`src/rtl/mips_pkg.sv`:
```
// Shared MIPS decode constants: opcode values, instruction field widths,
// and small decode helper functions used by the decode stage.
package mips_pkg;

  localparam int DATA_W  = 32;
  localparam int REG_W   = 5;
  localparam int OP_W    = 6;
  localparam int FUNCT_W = 6;
  localparam int SHAMT_W = 5;
  localparam int IMM_W   = 16;

  localparam logic [OP_W-1:0] OP_RTYPE = 6'h00;
  localparam logic [OP_W-1:0] OP_BEQ   = 6'h04;
  localparam logic [OP_W-1:0] OP_BNE   = 6'h05;
  localparam logic [OP_W-1:0] OP_ADDI  = 6'h08;
  localparam logic [OP_W-1:0] OP_ANDI  = 6'h0C;
  localparam logic [OP_W-1:0] OP_ORI   = 6'h0D;
  localparam logic [OP_W-1:0] OP_XORI  = 6'h0E;
  localparam logic [OP_W-1:0] OP_LB    = 6'h20;
  localparam logic [OP_W-1:0] OP_LH    = 6'h21;
  localparam logic [OP_W-1:0] OP_LW    = 6'h23;
  localparam logic [OP_W-1:0] OP_LBU   = 6'h24;
  localparam logic [OP_W-1:0] OP_LHU   = 6'h25;
  localparam logic [OP_W-1:0] OP_SB    = 6'h28;
  localparam logic [OP_W-1:0] OP_SH    = 6'h29;
  localparam logic [OP_W-1:0] OP_SW    = 6'h2B;

  // Loads are the only instructions whose result arrives too late to forward from EX.
  function automatic logic is_mem_read(input logic [OP_W-1:0] op);
    return (op == OP_LB) || (op == OP_LH) || (op == OP_LW) ||
           (op == OP_LBU) || (op == OP_LHU);
  endfunction

  // rt is a source (not a destination) for R-type, stores and compare-branches.
  function automatic logic uses_rt(input logic [OP_W-1:0] op);
    return (op == OP_RTYPE) || (op == OP_SB) || (op == OP_SH) ||
           (op == OP_SW) || (op == OP_BEQ) || (op == OP_BNE);
  endfunction

  // Logical immediates are zero-extended; everything else is sign-extended.
  function automatic logic [DATA_W-1:0] imm_ext(input logic [OP_W-1:0] op,
                                                input logic [IMM_W-1:0] imm);
    if ((op == OP_ANDI) || (op == OP_ORI) || (op == OP_XORI))
      return {{(DATA_W-IMM_W){1'b0}}, imm};
    else
      return {{(DATA_W-IMM_W){imm[IMM_W-1]}}, imm};
  endfunction

endpackage

```
`src/rtl/hazard_detect.sv`:
```
// Load-use hazard detection: flags when the load sitting in ID/EX writes a
// register the instruction in decode needs to read.
import mips_pkg::*;

module hazard_detect (
  input  logic             i_id_ex_valid,
  input  logic             i_id_ex_mem_read,
  input  logic [REG_W-1:0] i_id_ex_rt,
  input  logic             i_if_valid,
  input  logic [REG_W-1:0] i_rs,
  input  logic [REG_W-1:0] i_rt,
  input  logic             i_uses_rt,
  output logic             o_hazard
);

  logic w_rs_match;
  logic w_rt_match;

  // A load into $0 never produces a usable value, so it cannot create a dependency.
  always_comb begin
    w_rs_match = (i_id_ex_rt == i_rs);
    w_rt_match = i_uses_rt && (i_id_ex_rt == i_rt);
    o_hazard   = i_id_ex_valid && i_id_ex_mem_read && (i_id_ex_rt != '0) &&
                 i_if_valid && (w_rs_match || w_rt_match);
  end

endmodule

```
`src/rtl/decode_stage.sv`:
```
// MIPS instruction decode stage: register-file read addressing, same-cycle
// write-back bypass, load-use bubble insertion and the ID/EX register.
// Optional: define DECODE_STALL_CNT_EN to add the dbg_stall_count port,
// a free-running count of inserted load-use bubbles.
import mips_pkg::*;

module decode_stage (
  input  logic               clk,
  input  logic               reset,
  input  logic               if_valid,
  input  logic [DATA_W-1:0]  if_instr,
  input  logic [DATA_W-1:0]  if_pc_plus4,
  input  logic               flush,
  input  logic               ex_hold,
  output logic [REG_W-1:0]   rf_read_addr1,
  output logic [REG_W-1:0]   rf_read_addr2,
  input  logic [DATA_W-1:0]  rf_read_data1,
  input  logic [DATA_W-1:0]  rf_read_data2,
  input  logic               wb_wr_enable,
  input  logic [REG_W-1:0]   wb_write_addr,
  input  logic [DATA_W-1:0]  wb_write_data,
  output logic               stall_if,
  output logic               id_ex_valid,
  output logic               id_ex_mem_read,
  output logic [DATA_W-1:0]  id_ex_rs_data,
  output logic [DATA_W-1:0]  id_ex_rt_data,
  output logic [DATA_W-1:0]  id_ex_imm,
  output logic [DATA_W-1:0]  id_ex_pc_plus4,
  output logic [REG_W-1:0]   id_ex_rs,
  output logic [REG_W-1:0]   id_ex_rt,
  output logic [REG_W-1:0]   id_ex_rd,
  output logic [SHAMT_W-1:0] id_ex_shamt,
  output logic [OP_W-1:0]    id_ex_opcode,
  output logic [FUNCT_W-1:0] id_ex_funct
`ifdef DECODE_STALL_CNT_EN
  ,
  output logic [DATA_W-1:0]  dbg_stall_count
`endif
);

  logic [OP_W-1:0]    w_opcode;
  logic [REG_W-1:0]   w_rs;
  logic [REG_W-1:0]   w_rt;
  logic [REG_W-1:0]   w_rd;
  logic [SHAMT_W-1:0] w_shamt;
  logic [FUNCT_W-1:0] w_funct;
  logic [DATA_W-1:0]  w_imm;
  logic               w_mem_read;
  logic               w_uses_rt;
  logic [DATA_W-1:0]  w_rs_data;
  logic [DATA_W-1:0]  w_rt_data;
  logic               w_hazard;

  logic               r_valid;
  logic               r_mem_read;
  logic [DATA_W-1:0]  r_rs_data;
  logic [DATA_W-1:0]  r_rt_data;
  logic [DATA_W-1:0]  r_imm;
  logic [DATA_W-1:0]  r_pc_plus4;
  logic [REG_W-1:0]   r_rs;
  logic [REG_W-1:0]   r_rt;
  logic [REG_W-1:0]   r_rd;
  logic [SHAMT_W-1:0] r_shamt;
  logic [OP_W-1:0]    r_opcode;
  logic [FUNCT_W-1:0] r_funct;

  // Field slicing and per-opcode decode of the IF/ID instruction.
  always_comb begin
    w_opcode   = if_instr[31:26];
    w_rs       = if_instr[25:21];
    w_rt       = if_instr[20:16];
    w_rd       = if_instr[15:11];
    w_shamt    = if_instr[10:6];
    w_funct    = if_instr[5:0];
    w_imm      = imm_ext(w_opcode, if_instr[15:0]);
    w_mem_read = is_mem_read(w_opcode);
    w_uses_rt  = uses_rt(w_opcode);
  end

  assign rf_read_addr1 = w_rs;
  assign rf_read_addr2 = w_rt;

  // The register file writes at the clock edge, so a same-cycle write-back
  // must be forwarded here or decode would latch the stale value.
  always_comb begin
    w_rs_data = rf_read_data1;
    w_rt_data = rf_read_data2;
    if (wb_wr_enable && (wb_write_addr != '0) && (wb_write_addr == w_rs))
      w_rs_data = wb_write_data;
    if (wb_wr_enable && (wb_write_addr != '0) && (wb_write_addr == w_rt))
      w_rt_data = wb_write_data;
  end

  hazard_detect u_hazard_detect (
    .i_id_ex_valid    (r_valid),
    .i_id_ex_mem_read (r_mem_read),
    .i_id_ex_rt       (r_rt),
    .i_if_valid       (if_valid),
    .i_rs             (w_rs),
    .i_rt             (w_rt),
    .i_uses_rt        (w_uses_rt),
    .o_hazard         (w_hazard)
  );

  // A flush kills the decode instruction outright, so fetch need not hold for it.
  assign stall_if = !flush && (ex_hold || w_hazard);

  // ID/EX register: flush > hold > bubble > load. Flush and bubble only
  // clear valid; the stale payload is ignored downstream.
  always_ff @(posedge clk or negedge reset) begin
    if (!reset) begin
      r_valid    <= 1'b0;
      r_mem_read <= 1'b0;
      r_rs_data  <= '0;
      r_rt_data  <= '0;
      r_imm      <= '0;
      r_pc_plus4 <= '0;
      r_rs       <= '0;
      r_rt       <= '0;
      r_rd       <= '0;
      r_shamt    <= '0;
      r_opcode   <= '0;
      r_funct    <= '0;
    end else if (flush) begin
      r_valid <= 1'b0;
    end else if (!ex_hold) begin
      if (w_hazard) begin
        r_valid <= 1'b0;
      end else begin
        r_valid    <= if_valid;
        r_mem_read <= w_mem_read;
        r_rs_data  <= w_rs_data;
        r_rt_data  <= w_rt_data;
        r_imm      <= w_imm;
        r_pc_plus4 <= if_pc_plus4;
        r_rs       <= w_rs;
        r_rt       <= w_rt;
        r_rd       <= w_rd;
        r_shamt    <= w_shamt;
        r_opcode   <= w_opcode;
        r_funct    <= w_funct;
      end
    end
  end

  assign id_ex_valid    = r_valid;
  assign id_ex_mem_read = r_mem_read;
  assign id_ex_rs_data  = r_rs_data;
  assign id_ex_rt_data  = r_rt_data;
  assign id_ex_imm      = r_imm;
  assign id_ex_pc_plus4 = r_pc_plus4;
  assign id_ex_rs       = r_rs;
  assign id_ex_rt       = r_rt;
  assign id_ex_rd       = r_rd;
  assign id_ex_shamt    = r_shamt;
  assign id_ex_opcode   = r_opcode;
  assign id_ex_funct    = r_funct;

`ifdef DECODE_STALL_CNT_EN
  logic [DATA_W-1:0] r_stall_count;

  // Count only bubbles that actually enter ID/EX; wraps naturally at 2^32.
  always_ff @(posedge clk or negedge reset) begin
    if (!reset)
      r_stall_count <= '0;
    else if (w_hazard && !flush && !ex_hold)
      r_stall_count <= r_stall_count + 1'b1;
  end

  assign dbg_stall_count = r_stall_count;
`endif

endmodule
```
`config.mk`:
```
export PLATFORM = ihp-sg13g2
export DESIGN_NAME = decode_stage
export DESIGN_NICKNAME = d
export VERILOG_FILES = /design/src/rtl/mips_pkg.sv /design/src/rtl/hazard_detect.sv /design/src/rtl/decode_stage.sv
export SDC_FILE = /design/constraint.sdc
export NUM_CORES = 1
export LEC_CHECK = 0
export ABC_CLOCK_PERIOD_IN_PS = 2950
export BUFFER_PORTS_ARGS = -buffer_cell sg13g2_buf_2
export CAP_MARGIN = 5
export CORE_ASPECT_RATIO = 0.9
export CORE_MARGIN = 20
export CORE_UTILIZATION = 34
export CTS_CLUSTER_SIZE = 6
export DETAILED_ROUTE_END_ITERATION = 16
export HOLD_SLACK_MARGIN = 0.15
export PLACE_DENSITY = 0.6
export SLEW_MARGIN = 20
export SYNTH_ARGS = -nofsm -noshare
export SYNTH_HDL_FRONTEND = slang
export SYNTH_SLANG_ARGS = --single-unit
```
`constraint.sdc`:
```
create_clock -name clk -period 2.95 [get_ports clk]
set_input_delay 0.295 -clock clk [delete_from_list [all_inputs] [get_ports clk]]
set_output_delay 0.295 -clock clk [all_outputs]
set_load 0.02 [all_outputs]
```
==> impl_metrics.yaml, run 1 <==
run_status:
  run_status: "finished, violations left"
  violations: "max-fanout violations"
cells_and_area:
  fin_util: 0.5076
  drive_gt1_frac: 0.4529
  area.growth.synth_to_final_pct: 44.82
  diodes: 0
  nNetsFinal: 1073
logic_synthesis:
  synth-main-ff-cell: "dfrbpq_1"
  syn_inst: 448
  synth_warnings: 1
  synth_area_per_cell_um2: 25.87
  synth_seq_cells: 131
  yosysSeqAreaShare: 0.5537
  ys_types: 25
  synth_area_um2: 11590
  syn_nets: 619
clock_tree:
  cts_resized: 0
  numCtsBuffers: 49
  numClockSinks: 131
  post-cts-setup-buffers: 0
  htreeDepth: 5
  path_clk_slew_ns: 0.02
  clk_path_buf_depth: 3
  hold_buffers: 61
  clk_latency_ns: 0.37
  cts-root-buf: "buf_8"
  cts_tree: "done"
route:
  metal3_length_um: 14280
  viasPerCell: 5.436
  vias: 4909
  detail_route.iter0.violations: 153
  drtPass1Iterations: 4
  wl_metal4_um: 238
  drc_errors: 0
  wl_um: 31420
  drt-metal2-wl_um: 16900
  ant_nets: 0
  wl_per_cell_um: 34.79
floorplan:
  ios: 344
  die_width_um: 234.6
  start_util: 0.3505
  die-area_um2: 50480
  die_height_um: 215.2
  tap_cells: 0
  core_area_um2: 33070
  std_cell_rows: 45
setup_path:
  path_max_fanout: 8
  cp-start-kind: "input port"
  required_ns: 3.19
  critPathArrivalTime_ns: 2.36
  critical_path.startpoint: "if_instr[31]"
  r2r-start: "id_ex_rt[2]"
  cpMaxStageDelayCell: "o21ai_1"
  cp_common_cell: "buf_2"
  path_class: "input port to register"
  crit_chain: "dlygate4sd3_1 > buf_2 > or2_1 > o21ai_1 > nand4_1 > o21ai_1 > buf_8 > buf_2 > buf_2 > buf_1 > mux2_1"
  crit_path_end_kind: "register"
  r2r_cells: 9
  r2r_end: "id_ex_rt_data[30]"
  rrSetupSlack_ns: 1.00
  max_stage_delay_ns: 0.37
timing:
  hold_viol: 0
  drv_slew: 0
  slew_headroom: 0.6678
  tns_ns: 0
  skew_ns: 0.01294
  post-route-period-util: 0.7185
  drv_fanout: 1
  fmax_mhz: 471.8
  rsz0062_at_grt: "no"
  max_slew.worst_pin.slew_ns: 0.8329
  period_minus_slack_ns: 2.120
  setup_viol: 0
flow_run:
  cap_violations: 0
placed_design:
  dp.final_hpwl_um: 25250
  port_buffers: 343
  gp_congestion: 0.6090
power_and_ir_drop:
  vdd.ir_drop.worst_mv: 4.705
  power_mw: 5.966
  p_per_area_nw_per_um2: 355.4
  p_leak_nw: 1190
global_route:
  antenna_found_initial: 0
  grt_usage: 0.08045
  grt_pass1_wl_um: 44870
  overflow: 0
  grt_pass1_vias: 5585
  grt_max_degree: 17
min_path:
  hold_path.class: "input port to register"
  holdPathStages: 2
  hold_path_startpoint: "if_instr[29]"
  holdPathEnd: "id_ex_opcode[3]"
## critical path, delay by kind of cell
family                 cells  cell delay (ns)
AOI/OAI and AO/OA          2             0.49
muxes                      1             0.21
buffers and inverters      6             1.09
and+or+nand+nor            2             0.27
## flip-flops by register name (all words and copies together), names as in the netlist
signal,count
id_ex_mem_read,1
id_ex_rs_data,32
id_ex_valid,1
id_ex_rt_data,32
id_ex_imm,17
id_ex_opcode,6
id_ex_pc_plus4,32
id_ex_rt,5
id_ex_rs,5
## layer usage
layer,up-vias,GRT usage,part of all wire
Metal5,-,0,0
Metal4,0,0,0.0076
Metal3,46,0.1301,0.45
Metal2,2297,0.1997,0.54
Metal1,2566,-,-
## through the flow
stage | hold WS [ns] | cell area, um2 | instances | setup slack [ns]
after detailed placement | 0.3065 | 14190 | 785 | 0.8270
after CTS | 0.1510 | 16700 | 898 | 0.8389
after floorplan | 0.3447 | 11590 | 448 | 1.640
after global placement | 0.2960 | 14170 | 783 | 0.8575
after global routing | 0.1598 | 16790 | 903 | 0.6882
final | 0.1764 | 16790 | 903 | 0.8305
## how the worst max path moves through the flow
stage	end	depth (start not counted)
2_1_floorplan	id_ex_rt[2]	8
3_3_place_gp	id_ex_rs_data[13]	7
3_5_place_dp	id_ex_rt_data[27]	10
4_1_cts	id_ex_rs_data[13]	8
5_1_grt	id_ex_rt_data[30]	11
6_report	id_ex_rt_data[30]	11
## cell type report
class                           instances  area (um2)
Clock inverter                          3       16.33
Timing Repair Buffer                  467        4654
Fill cell                            1755       16280
Inverter                                5       27.22
Clock buffer                           49        1504
Multi-Input combinational cell        248        4166
Sequential cell                       131        6418
## synth_stat cells, types with 3 or more instances
library cell,instances,area (um2)
buf_16,11,499.0
buf_2,5,45.36
xor2_1,10,145.2
nor2b_1,3,27.22
inv_1,5,27.22
buf_4,3,43.55
o21ai_1,4,36.29
nand4_1,5,54.43
buf_8,4,94.35
dfrbpq_1,131,6418
mux2_1,194,3520
buf_1,41,297.6
a21oi_1,6,54.43
xnor2_1,9,130.6
## placed cells by master (no fill, tap or decap)
master         Yosys  routed
mux2_1           194     194
buf_16            11      16
xor2_1            10      10
dlygate4sd3_1      0      66
nor4_2             2       2
buf_1             41      45
nand3b_1           2       2
a21oi_1            6       6
nor3_1             2       2
buf_2              5     354
nand3_1            1       1
a221oi_1           1       1
xnor2_1            9       9
or2_2              1       1
o21ai_1            4       4
buf_8              4      34
dfrbpq_1         131     131
nand2_1            2       2
nor2b_1            3       3
nor2b_2            1       1
buf_4              3       1
nor4_1             2       2
nand4_1            5       5
inv_1              5       8
or2_1              2       2
nand2b_1           1       1
## report_power, final
part,internal [mW],switching [mW],total (mW)
clock network,1.61,0.633,2.24
logic,0.469,0.458,0.927
registers,2.69,0.105,2.80
## logic make-up (layout without fill, tap and decap cells)
family / after synthesis / after routing / synth area share
multiplexers: 194 / 194 / 0.3037
flip-flops: 131 / 131 / 0.5537
buffers and inverters: 69 / 524 / 0.08688
AND/OR/NAND/NOR: 24 / 24 / 0.02286
XOR/XNOR: 19 / 19 / 0.02379
AO/OA/AOI/OAI: 11 / 11 / 0.009080
Power figures use the tool's default switching activity.
==> run 2: changes to the inputs <==
Settings changed: ABC_CLOCK_PERIOD_IN_PS 2950 to 2200.
Clock period 2.95 ns to 2.2 ns, I/O delays scaled along.
==> impl_metrics.yaml, run 2 (synthesis gave the netlist of run 1 again) <==
clock_tree:
  cts_resized: 0
  cts_tree: "done"
  numClockSinks: 131
  numCtsBuffers: 49
  cts-root-buf: "buf_8"
  htreeDepth: 5
  clk_path_buf_depth: 3
  clk_latency_ns: 0.37
  path_clk_slew_ns: 0.02
setup_path:
  r2r_end: "id_ex_rt_data[29]"
  required_ns: 2.45
  crit_path_end_kind: "register"
  path_class: "input port to register"
  path_max_fanout: 8
  critPathArrivalTime_ns: 2.37
  cp-start-kind: "input port"
  rrSetupSlack_ns: 0.58
  r2r_cells: 8
  r2r-start: "id_ex_rt[2]"
power_and_ir_drop:
  internal_power_mw: 6.524
  p_per_area_nw_per_um2: 434.7
  swShare: 0.2020
  pwr-share-comb: 0.172
  vdd.ir_drop.worst_mv: 6.097
  seqPwrFrac: 0.459
  p_switching_mw: 1.651
  p_leak_nw: 1107
  power_frac_clock: 0.369
cells_and_area:
  layout_common_cells: "355 x buf_2, 194 x mux2_1, 179 x dlygate4sd3_1, 131 x dfrbpq_1, 40 x buf_8"
  drive_gt1_frac: 0.4119
  area.growth.synth_to_final_pct: 62.29
  final_common_cell: "buf_2"
  nFillCells: 1600
  diodes: 0
  nNetsFinal: 1192
floorplan:
  tap_cells: 0
  die_width_um: 234.6
  std_cell_rows: 45
  core_area_um2: 33070
  start_util: 0.3505
  die_height_um: 215.2
  ios: 344
  die-area_um2: 50480
route:
  ant_nets: 0
  drc_errors: 0
  drtPass1Iterations: 4
  viasPerCell: 5.349
  detail_route.iter0.violations: 287
  wl_um: 34260
  wl_per_cell_um: 33.52
  vias: 5467
timing:
  hold_viol: 0
  max_slew.worst_pin.slew_ns: 0.3099
  drv_slew: 0
  fmax_mhz: 471.7
  skew_ns: 0.01247
  rsz0062_at_grt: "no"
  setup_viol: 0
  drv_fanout: 1
  post-route-period-util: 0.9637
  tns_ns: 0
  setup_ws_ns: 0.07992
  slew_headroom: 0.8764
  period_minus_slack_ns: 2.120
global_route:
  grt_pass1_vias: 5918
  grt_usage: 0.08725
  antenna_found_initial: 0
  overflow: 0
  grt_pass1_wl_um: 48560
  grt_max_degree: 17
flow_run:
  cap_violations: 0
min_path:
  hold_path_startpoint: "rf_read_data2[19]"
  holdPathStages: 3
  hold_path.class: "input port to register"
  holdPathEnd: "id_ex_rt_data[19]"
placed_design:
  pre_cts_ws_ns: 0.4122
  dp.final_hpwl_um: 25390
  port_buffers: 343
  gp_congestion: 0.5999
run_status:
  run_status: "finished, violations left"
  violations: "max-fanout violations"
run 2: cell count changes in the layout (fill, tap and decap cells not counted), sizes merged:
cell and delta:
buf +6, dlygate4sd3 +113
run 2: stage by stage:
step	hold slack, ns	instances	utilization	total power [mW]	area, um2
6_report	0.1620	1022	0.5688	8.177	18810
5_1_grt	0.1524	1022	0.5688	8.449	18810
4_1_cts	0.1407	1009	0.5630	8.198	18620
3_5_place_dp	0.3088	788	0.4336	4.971	14340
3_3_place_gp	0.2971	788	0.4336	4.960	14340
2_1_floorplan	0.3170	448	-	4.404	11590
run 2: power by group through the flow:
stage | Sequential (mW) | Clock, mW | Combinational, mW
5_1_grt | 3.79 | 3.17 | 1.49
6_report | 3.75 | 3.02 | 1.41
3_5_place_dp | 3.77 | 0 | 1.20
4_1_cts | 3.76 | 3.05 | 1.39
2_1_floorplan | 3.94 | 0 | 0.460
3_3_place_gp | 3.77 | 0 | 1.19
run 2: layer usage:
metal   track usage  wire length, um  part of all wire  up-vias
Metal1            -                -                 -     2808
Metal2       0.2285            19180              0.56     2566
Metal3       0.1307            14550              0.42       93
Metal4     0.001676              531             0.016        0
Metal5            0                0                 0        -
run 2: worst max path at each step:
stage,from,end,cells past startpoint,slack (ns)
finish,if_instr[24],id_ex_rs_data[14],10,0.08
global route,if_instr[24],id_ex_rs_data[14],10,0.04
CTS,if_instr[19],id_ex_rt_data[27],10,0.07
detailed placement,if_instr[19],id_ex_rt_data[27],8,0.41
global placement,if_instr[19],id_ex_rt_data[25],8,0.48
floorplan,id_ex_rt[2],id_ex_rt[2],8,0.94
run 2: critical path, cell delays in order:
cell and delay, ns:
dlygate4sd3_1 0.36, buf_2 0.10, xor2_1 0.11, nor3_1 0.16, nand4_1 0.25, buf_2 0.21, buf_1 0.25, mux2_1 0.18
dlygate4sd3_1 0.39, mux2_1 0.13
run 2: cell type report:
| type | instances | area, um2 | area share |
|---|---|---|---|
| multi-input combinational | 248 | 4166 | 0.2215 |
| clock buffer | 49 | 1504 | 0.07997 |
| clock inverter | 3 | 16.33 | 0.0008681 |
| inverter | 5 | 27.22 | 0.001447 |
| timing repair buffer | 586 | 6679 | 0.3551 |
| sequential | 131 | 6418 | 0.3412 |
run 2: repair_timing:
action | in CTS | in global routing
hold endpoints to repair | 125 | 8
hold buffers | 169 | 10
setup buffers | 0 | 3
setup endpoints to repair | 0 | 8
==> run 3: changes to the inputs <==
Settings changed: CORE_UTILIZATION 34 to 49, CTS_BUF_LIST set to sg13g2_buf_8, PLACE_DENSITY 0.6 to 0.83.
==> impl_metrics.yaml, run 3 (synthesis gave the netlist of run 1 again) <==
cells_and_area:
  layout_common_cells: "345 x buf_2, 194 x mux2_1, 131 x dfrbpq_1, 65 x dlygate4sd3_1, 55 x buf_1"
  drive_gt1_frac: 0.4442
  nNetsFinal: 1075
  diodes: 0
  fin_area_um2: 16440
  multi_input_area_um2: 4166
  layout.area.seq_um2: 6418
  area.growth.synth_to_final_pct: 41.84
  final_common_cell: "buf_2"
  nFillCells: 878
floorplan:
  core_area_um2: 22620
  die-area_um2: 37570
  ios: 344
  std_cell_rows: 37
  die_width_um: 202.1
  tap_cells: 0
  start_util: 0.5123
  die_height_um: 185.9
power_and_ir_drop:
  pwr-share-comb: 0.171
  vdd.ir_drop.worst_mv: 5.379
  seqPwrFrac: 0.506
  p_switching_mw: 1.565
  p_leak_nw: 562.4
  swShare: 0.2105
  p_per_area_nw_per_um2: 452.3
  power_frac_clock: 0.324
  internal_power_mw: 5.870
setup_path:
  path_max_fanout: 8
  cp-start-kind: "input port"
  critical_path.startpoint: "if_valid"
  required_ns: 2.37
  crit_path_end_kind: "register"
  critPathArrivalTime_ns: 2.16
  r2r-start: "id_ex_mem_read"
  path_class: "input port to register"
timing:
  period_minus_slack_ns: 1.993
  max_slew.worst_pin.slew_ns: 0.2930
  rsz0062_at_grt: "no"
  hold_ws_ns: 0.1752
  slew_headroom: 0.8831
  setup_viol: 0
  fmax_mhz: 501.8
  post-route-period-util: 0.9058
  tns_ns: 0
  drv_slew: 0
  skew_ns: 0.006637
  hold_viol: 0
  drv_fanout: 1
route:
  viasPerCell: 5.687
  wl_per_cell_um: 35.97
  detail_route.iter0.violations: 338
  drc_errors: 0
  drtPass1Iterations: 4
  ant_nets: 0
  vias: 5147
  wl_um: 32550
clock_tree:
  clk_latency_ns: 0.30
  htreeDepth: 5
  numClockSinks: 131
  clk_path_buf_depth: 3
  path_clk_slew_ns: 0.02
  numCtsBuffers: 49
  hold_buffers: 63
  post-cts-setup-buffers: 0
  cts_resized: 0
  cts_tree: "done"
  cts-root-buf: "buf_8"
flow_run:
  cap_violations: 0
global_route:
  grt_usage: 0.1135
  overflow: 0
  grt_pass1_wl_um: 46460
  grt_max_degree: 17
  antenna_found_initial: 0
  grt_pass1_vias: 5665
run_status:
  run_status: "finished, violations left"
  violations: "max-fanout violations"
min_path:
  hold_path.class: "input port to register"
  hold_path_startpoint: "if_instr[22]"
placed_design:
  gp_congestion: 0.6325
  postPlaceCellArea_um2: 14210
  port_buffers: 343
  dp.final_hpwl_um: 24770
==> run 3: worst max-delay path, cell delays in order <==
cell           delay [ns]
dlygate4sd3_1        0.35
buf_2                0.08
nand3_1              0.12
a21oi_1              0.10
nand4_1              0.19
o21ai_1              0.21
buf_1                0.16
buf_1                0.16
buf_2                0.13
buf_1                0.22
mux2_1               0.22
==> run 3: layout make-up <==
cell class	count	share of cell area
flip-flops and latches	131	0.3904
repair buffers	469	0.2833
multi-input cells	248	0.2534
clock buffers	49	0.07030
inverters	5	0.001655
clock inverters	3	0.0009933
==> run 3: metrics by stage <==
step	utilization	worst slack (ns)	total power, mW	instances
2_1_floorplan	-	0.9372	4.404	448
3_3_place_gp	0.6273	0.5161	4.925	786
3_5_place_dp	0.6280	0.3079	4.958	788
4_1_cts	0.7252	0.2412	7.441	903
5_1_grt	0.7267	0.1302	7.671	905
6_report	0.7267	0.2073	7.436	905
==> run 3: layer usage <==
layer / vias to the layer above / global-route usage / wire length [um]
Metal1: 2578 / - / -
Metal2: 2482 / 0.2956 / 18150
Metal3: 87 / 0.1717 / 13720
Metal4: 0 / 0.003145 / 684
Metal5: - / 0 / 0
==> run 3: power by group through the flow <==
stage / combinational [mW] / sequential, mW / clock [mW]
3_5_place_dp: 1.19 / 3.77 / 0
4_1_cts: 1.26 / 3.76 / 2.42
5_1_grt: 1.34 / 3.79 / 2.54
6_report: 1.27 / 3.76 / 2.41
2_1_floorplan: 0.460 / 3.94 / 0
3_3_place_gp: 1.16 / 3.76 / 0
==> run 3: final timing paths <==
check                      slack (ns)           endpoint  cells past startpoint
min                              0.18        id_ex_rs[1]                      2
max in group asynchronous        1.31        id_ex_rs[4]                      4
max                              0.21    id_ex_opcode[3]                     11
min in group asynchronous        0.36        id_ex_rs[2]                      2
min reg2reg                      0.31  id_ex_rt_data[21]                      1
max reg2reg                      0.35    id_ex_opcode[3]                      9
